File: config.mk
export PLATFORM = ihp-sg13g2
export DESIGN_NAME = frame_status_tx
export DESIGN_NICKNAME = d
export VERILOG_FILES = /design/src/rtl/frame_status_tx.sv
export SDC_FILE = /design/constraint.sdc
export NUM_CORES = 1
export LEC_CHECK = 0
export ABC_AREA = 1
export BUFFER_PORTS_ARGS = -buffer_cell sg13g2_buf_2
export CAP_MARGIN = 10
export CORE_MARGIN = 35
export CORE_UTILIZATION = 57
export CTS_BUF_LIST = sg13g2_buf_8
export DETAILED_ROUTE_END_ITERATION = 10
export PLACE_DENSITY = 0.94
export SYNTH_ARGS = -nofsm -noshare
export SYNTH_HDL_FRONTEND = slang
export SYNTH_SLANG_ARGS = --single-unit
File: constraint.sdc
create_clock -name sys_clk -period 1.56 [get_ports sys_clk]
set_clock_uncertainty 0.2 [all_clocks]
set_input_delay 0.312 -clock sys_clk [delete_from_list [all_inputs] [get_ports sys_clk]]
set_output_delay 0.312 -clock sys_clk [all_outputs]
set_load 0.03 [all_outputs]
File: src/rtl/frame_status_tx.sv
// Serialises a snapshot of the pulse settings as a command-format frame onto the uart_tx byte port.
// Define FRAME_CKSUM_EN to append a modulo-256 checksum byte (10-byte frame instead of 9).
module frame_status_tx #(
    parameter int         UART_BPS    = 9600,
    parameter int         CLK_FREQ    = 50_000_000,
    parameter logic [7:0] HEADER      = 8'h07,
    parameter int         BYTE_CYCLES = (CLK_FREQ / UART_BPS) * 11
) (
    input  logic        sys_clk,
    input  logic        sys_rst_n,
    input  logic        send_req,
    input  logic        en1,
    input  logic        en2,
    input  logic [15:0] pulse_width1,
    input  logic [15:0] pulse_width2,
    input  logic [15:0] pulse_gap,
    output logic [7:0]  tx_data,
    output logic        tx_flag,
    output logic        busy,
    output logic        done
);

    localparam int             CNT_W    = (BYTE_CYCLES > 1) ? $clog2(BYTE_CYCLES) : 1;
    localparam logic [CNT_W-1:0] CNT_LAST = CNT_W'(BYTE_CYCLES - 1);
`ifdef FRAME_CKSUM_EN
    localparam logic [3:0]     LAST_IDX = 4'd9;
`else
    localparam logic [3:0]     LAST_IDX = 4'd8;
`endif

    typedef enum logic [1:0] {IDLE, SEND, WAIT, DONE} state_t;

    state_t           state_q, state_d;
    logic [3:0]       idx_q, idx_d;
    logic [CNT_W-1:0] cnt_q, cnt_d;
    logic [7:0]       tx_data_q, tx_data_d;
    logic             tx_flag_q, tx_flag_d;
    logic             busy_q, busy_d;
    logic             done_q, done_d;
    logic             en1_q, en1_d;
    logic             en2_q, en2_d;
    logic [15:0]      w1_q, w1_d;
    logic [15:0]      w2_q, w2_d;
    logic [15:0]      gap_q, gap_d;
    logic [7:0]       cur_byte;

`ifdef FRAME_CKSUM_EN
    logic [7:0] cksum;

    assign cksum = HEADER + {7'b0, en1_q} + {7'b0, en2_q}
                 + w1_q[15:8] + w1_q[7:0]
                 + w2_q[15:8] + w2_q[7:0]
                 + gap_q[15:8] + gap_q[7:0];
`endif

    // Byte selected from the latched snapshot, never from the live inputs.
    always_comb begin
        cur_byte = 8'h00;
        case (idx_q)
            4'd0: cur_byte = HEADER;
            4'd1: cur_byte = {7'b0, en1_q};
            4'd2: cur_byte = {7'b0, en2_q};
            4'd3: cur_byte = w1_q[15:8];
            4'd4: cur_byte = w1_q[7:0];
            4'd5: cur_byte = w2_q[15:8];
            4'd6: cur_byte = w2_q[7:0];
            4'd7: cur_byte = gap_q[15:8];
            4'd8: cur_byte = gap_q[7:0];
`ifdef FRAME_CKSUM_EN
            4'd9: cur_byte = cksum;
`endif
            default: cur_byte = 8'h00;
        endcase
    end

    always_comb begin
        state_d   = state_q;
        idx_d     = idx_q;
        cnt_d     = cnt_q;
        tx_data_d = tx_data_q;
        tx_flag_d = 1'b0;
        busy_d    = busy_q;
        done_d    = 1'b0;
        en1_d     = en1_q;
        en2_d     = en2_q;
        w1_d      = w1_q;
        w2_d      = w2_q;
        gap_d     = gap_q;
        case (state_q)
            IDLE: begin
                if (send_req) begin
                    en1_d   = en1;
                    en2_d   = en2;
                    w1_d    = pulse_width1;
                    w2_d    = pulse_width2;
                    gap_d   = pulse_gap;
                    busy_d  = 1'b1;
                    idx_d   = 4'd0;
                    state_d = SEND;
                end
            end
            SEND: begin
                tx_data_d = cur_byte;
                tx_flag_d = 1'b1;
                cnt_d     = '0;
                state_d   = WAIT;
            end
            WAIT: begin
                // Slot lasts BYTE_CYCLES cycles here plus the SEND cycle.
                if (cnt_q == CNT_LAST) begin
                    if (idx_q == LAST_IDX) begin
                        done_d  = 1'b1;
                        state_d = DONE;
                    end else begin
                        idx_d   = idx_q + 4'd1;
                        state_d = SEND;
                    end
                end else begin
                    cnt_d = cnt_q + CNT_W'(1);
                end
            end
            DONE: begin
                busy_d  = 1'b0;
                state_d = IDLE;
            end
            default: state_d = IDLE;
        endcase
    end

    always_ff @(posedge sys_clk or negedge sys_rst_n) begin
        if (!sys_rst_n) begin
            state_q   <= IDLE;
            idx_q     <= 4'd0;
            cnt_q     <= '0;
            tx_data_q <= 8'h00;
            tx_flag_q <= 1'b0;
            busy_q    <= 1'b0;
            done_q    <= 1'b0;
            en1_q     <= 1'b0;
            en2_q     <= 1'b0;
            w1_q      <= 16'h0000;
            w2_q      <= 16'h0000;
            gap_q     <= 16'h0000;
        end else begin
            state_q   <= state_d;
            idx_q     <= idx_d;
            cnt_q     <= cnt_d;
            tx_data_q <= tx_data_d;
            tx_flag_q <= tx_flag_d;
            busy_q    <= busy_d;
            done_q    <= done_d;
            en1_q     <= en1_d;
            en2_q     <= en2_d;
            w1_q      <= w1_d;
            w2_q      <= w2_d;
            gap_q     <= gap_d;
        end
    end

    assign tx_data = tx_data_q;
    assign tx_flag = tx_flag_q;
    assign busy    = busy_q;
    assign done    = done_q;

endmodule

Word-level counts from Yosys, hierarchy flattened
Cells that the tools add are included.
{"block": "totals", "word_cells": 57, "regBits": 83, "output_inout_bits": 11}
{"block": "classes", "add_sub_neg": 2, "mux": 17, "eq_ne": 16, "n_reduce_logical": 10}
{"op": "8-bit case mux with 9 select lines", "count": 1}
{"op": "16-bit case mux with 2 select lines", "count": 1}
{"op": "16-bit by 1-bit adder with 16-bit output (second input constant)", "count": 1}
{"op": "16-bit == test (second input constant)", "count": 1}
{"op": "4-bit by 3-bit == test with 1-bit output (second input constant)", "count": 4}
{"op": "16-bit two-way mux", "count": 1}
{"op": "4-bit two-way mux", "count": 3}
{"op": "4-bit by 2-bit == test with 1-bit output (second input constant)", "count": 2}
{"op": "2-bit inequality test (second input constant)", "count": 4}
{"op": "2-bit case mux with 4 select lines", "count": 1}
{"op": "4-bit case mux with 2 select lines", "count": 1}
{"op": "2-bit AND reduction", "count": 4}
{"op": "2-bit two-way mux", "count": 3}
{"op": "2-bit nonzero test", "count": 3}
{"op": "1-bit two-way mux", "count": 5}
{"op": "4-bit by 1-bit adder with 4-bit output (second input constant)", "count": 1}
{"op": "2-bit == test (second input constant)", "count": 2}
{"op": "4-bit by 1-bit == test with 1-bit output (second input constant)", "count": 1}
{"op": "4-bit == test (second input constant)", "count": 1}
{"op": "4-bit logical NOT", "count": 1}
{"op": "4-bit AND reduction", "count": 1}
{"op": "2-bit by 1-bit == test with 1-bit output (second input constant)", "count": 1}
{"op": "2-bit logical NOT", "count": 1}
{"op": "1-bit case mux with 2 select lines", "count": 1}

Longest topological paths before layout
{"block": "logic_depth", "depth_word": 4, "mapped_depth": 11, "ltp_nobuf": 11}

Worst setup path before layout
Ideal clock, no wire load.
{"block": "synth_path", "path_type": "register to register", "startpoint": "register cnt_q[0]", "endpoint": "register cnt_q[12]", "period_less_slack_ns": 1.387, "path_slack_ns": 0.173, "arrival_time_ns": 1.065, "path_stages_with_launch": 9, "path_cell_list": "dfrbpq_1 > nand2_2 > nor3_2 > nand4_1 > inv_1 > nand3_1 > nor2_2 > nand2_1 > a21oi_2"}
{"block": "synth_via", "elab_chain_len": 3, "word_cells_on_any_way": 6, "cone_classes": "add/sub: 1; eq/ne: 2; mux: 2; reduce/logical: 1"}
{"item": "start: declaration", "line_no": "35", "text": "logic [CNT_W-1:0] cnt_q, cnt_d;"}
{"item": "start signal: assignment", "line_no": "147", "text": "cnt_q <= cnt_d;"}
{"item": "16-bit by 1-bit adder with 16-bit output or 16-bit == test (tied branches)", "line_no": "119, 110"}
{"item": "16-bit two-way mux or 2-bit inequality test (tied branches)"}
{"item": "16-bit case mux with 2 select lines or 2-bit AND reduction (tied branches)"}
Several ways; a longest one is shown, not always the timed one. The select of a mux whose other input is x is not followed.
A chain may end at the register's enable or synchronous reset.

Final worst setup path
{"block": "layout_path", "startpoint": "register cnt_q[12]", "endpoint": "register idx_q[1]"}
{"block": "layout_via", "elab_chain_len": 3}
{"item": "16-bit == test", "line_no": "110", "text": "if (cnt_q == CNT_LAST) begin"}
{"item": "2-bit inequality test (no line)"}
{"item": "4-bit AND reduction (no line)"}
{"item": "end signal: assignment", "line_no": "146", "text": "idx_q <= idx_d;"}
{"item": "end: declaration", "line_no": "34", "text": "logic [3:0] idx_q, idx_d;"}
No other way between the ends.

==> key figures <==
Timing
  • Least-Margin Pin Slew: 0.250 ns
  • Rel. slew slack: 90.0%
  • Final Cycle Share: 99.0%
  • Final hold violations: 0
  • Max-fanout violation count: 1
  • Fmax: 648 MHz
  • # setup viols final: 0
  • Final slew viol count: 0
  • Fin crit period: 1.54 ns

Setup path
  • Worst-case reg-to-reg path depth: 11
  • FF-to-FF setup slack: 0.02 ns
  • Data arrival, critical path: 1.43 ns
  • Crit start category: flop
  • WS Path Type: flop to flop
  • CP Capture Type: flop
  • WP data required: 1.45 ns
  • Worst r2r dst: idx_q[1]
  • Worst-path maximum fanout: 7
  • Reg-to-Reg Start: cnt_q[12]

Floorplan
  • I/O pins: 64
  • Starting Density: 58.9%
  • Row cnt: 28
  • N_taps: 0
  • Total core area: 11500 µm²
  • Die ar.: 32100 µm²
  • Die height: 179 µm
  • Chip Width: 179 µm

Logic synthesis
  • Synthesized Nets: 425
  • Cell taking the most area after synthesis: dfrbpq_1
  • Most frequent cell after synthesis: dfrbpq_1
  • Post-Syn Area: 6800 µm²
  • Prevailing post-synth register cell: dfrbpq_1
  • Register area share after synthesis: 59.8%
  • Most instantiated cells after synthesis: dfrbpq_1, inv_1, nor2_1, nand2_1, mux2_1
  • Avg Cell Area, Syn: 18.3 µm²
  • Yosys top cell area share: 59.8%
  • Seq cells post-synth: 83
  • Synth Instances: 372
  • Synth top area cells: dfrbpq_1, mux2_1, nor2_1
  • Ys Warns: 1
  • Yosys cell types: 23

Clock network
  • CTS Buf Count: 17
  • Clock tree buffer depth: 2
  • CTS H-tree lvls: 4
  • Clk root buf: buf_8
  • Latest clock arrival within the worst-skew pair: 0.23 ns
  • Clock sink count: 83
  • Worst-path clk slew: 0.03 ns
  • CTS tree: done

GRT
  • First-pass GRT wire length: 21600 µm
  • Initial antenna violation count: 0
  • Largest net degree at the start of global routing: 17
  • Overall Global Routing Usage: 6.06%
  • Vias in the first global route: 3180
  • Remaining Overflow, GRT: 0

Cells and area
  • Fraction of layout cells with a size suffix above 1: 20.9%
  • Seq. cell area: 4070 µm²
  • Finished Core Util: 71.0%
  • Area of the multi-input gates: 2370 µm²
  • Filler cell count: 470
  • Fin nets: 544
  • Antenna diode count: 0
  • Area delta synth->final: 20.5%

Min path
  • Hold Path Stages: 3
  • Hold path start: pulse_width2[4]
  • Hold Path Class: primary input to flop
  • Hold Crit Endpoint: w2_q[4]

Drt
  • Metal2 wire length: 7370 µm
  • Routed WL: 14400 µm
  • Via Count: 3131
  • Routed Metal3 length: 6120 µm
  • Wire length per cell: 28.7 µm
  • 1st-pass router iterations: 4
  • DRT iter0 DRCs: 188
  • Top Layer Used: Metal5
  • Drt drc: 0
  • Post-DRT Antenna Nets: 0
  • Routed vias/inst: 6.24
  • Metal4 routed WL: 885 µm

Pwr
  • Leak pwr: 274 nW
  • Maximum vdd drop: 0.0232 V
  • Power Total: 7.31 mW
  • PwrDens: 893 nW/µm²

Run
  • Max_cap viols: 0

Run status
  • Failing checks: max-fanout violations
  • Status: finished, violations left

Place
  • I/O Buffers: 63
  • Routability congestion estimate: 0.538
  • Dpl hpwl: 11400 µm
-- worst max path at each step --
| stage | start | end | slack [ns] | cells past startpoint |
|---|---|---|---|---|
| after CTS | idx_q[0] | tx_data[6] | 0.07 | 8 |
| after detailed placement | cnt_q[0] | idx_q[0] | 0.09 | 8 |
| after global placement | cnt_q[6] | idx_q[3] | 0.18 | 10 |
| after floorplan | cnt_q[0] | cnt_q[12] | 0.17 | 8 |
| final | cnt_q[12] | idx_q[1] | 0.02 | 11 |
| after global routing | cnt_q[6] | idx_q[1] | -0.06 | 11 |
-- cell usage in the layout (no fill, tap or decap), types with 3 or more instances in the layout --
| cell | netlist | layout |
|---|---|---|
| dfrbpq_1 | 83 | 83 |
| inv_1 | 57 | 70 |
| buf_2 | 0 | 70 |
| nor2_1 | 43 | 42 |
| nand2_1 | 38 | 36 |
| buf_1 | 9 | 35 |
| mux2_1 | 33 | 33 |
| a21oi_1 | 28 | 28 |
| buf_8 | 0 | 20 |
| a221oi_1 | 14 | 14 |
| a22oi_1 | 11 | 11 |
| nand3_1 | 9 | 9 |
| o21ai_1 | 8 | 8 |
| nor3_2 | 5 | 5 |
| nor3_1 | 5 | 5 |
| nand4_1 | 5 | 5 |
| nor2b_1 | 5 | 5 |
| nand2_2 | 2 | 4 |
| nand2b_1 | 4 | 4 |
| nor2_2 | 2 | 3 |
| nor4_1 | 3 | 3 |
| a21o_1 | 3 | 3 |
-- layout make-up --
type,count,share of cell area (%)
Inverter,57,3.79
Clock buffer,17,4.90
Sequential cell,83,49.7
Multi-Input combinational cell,223,28.9
Clock inverter,13,0.864
Timing Repair Buffer,109,11.9
-- sequential cells by signal, indices dropped and copies added, names as in the netlist --
| signal | flops |
|---|---|
| w1_q | 16 |
| en1_q | 1 |
| state_q | 2 |
| cnt_q | 16 |
| w2_q | 16 |
| tx_flag | 1 |
| idx_q | 4 |
| en2_q | 1 |
| tx_data | 8 |
| busy | 1 |
| done | 1 |
| gap_q | 16 |
-- critical path: stages (launching register included) --
cell and delay [ns]:
dfrbpq_1 0.22, nand2_1 0.07, inv_1 0.03, nand2_1 0.04, nor2_1 0.06, nand3_1 0.15
nand2_2 0.09, nand2_2 0.07, nor3_2 0.22, buf_1 0.15, nand2_1 0.06, o21ai_1 0.05
-- power breakdown --
part,internal (mW),switching (mW)
Combinational,0.719,0.894
Clock,0.817,0.548
Sequential,4.02,0.311
Total,5.56,1.75
-- logic make-up (layout without fill, tap and decap cells) --
group	after synthesis	after routing	share of synthesized area, %
buffers and inverters	66	196	5.53
and+or+nand+nor	124	124	15.3
AOI/OAI and AO/OA	66	66	10.5
muxes	33	33	8.81
DFF	83	83	59.8
-- routing by layer --
layer	global-route usage [%]	up-vias
Metal1	-	1569
Metal2	15.2	1413
Metal4	0.223	5
Metal5	0	-
Metal3	9.47	144
-- stage by stage --
stage / cells / setup TNS, ns / area [µm²] / hold slack [ns] / setup WS, ns
6_report: 502 / 0 / 8190 / 0.0651 / 0.0159
3_5_place_dp: 469 / 0 / 7680 / 0.0809 / 0.0926
2_1_floorplan: 372 / 0 / 6800 / 0.0656 / 0.173
3_3_place_gp: 469 / 0 / 7680 / 0.0760 / 0.177
5_1_grt: 502 / -0.0835 / 8190 / 0.0492 / -0.0584
4_1_cts: 499 / 0 / 8150 / 0.0537 / 0.0731
-- timing repair --
item	in CTS	in global routing
endpoints found under the setup margin	0	11
resized for setup	0	3
hold buffers	0	0
setup buffers	0	3
Power figures use the tool's default switching activity.
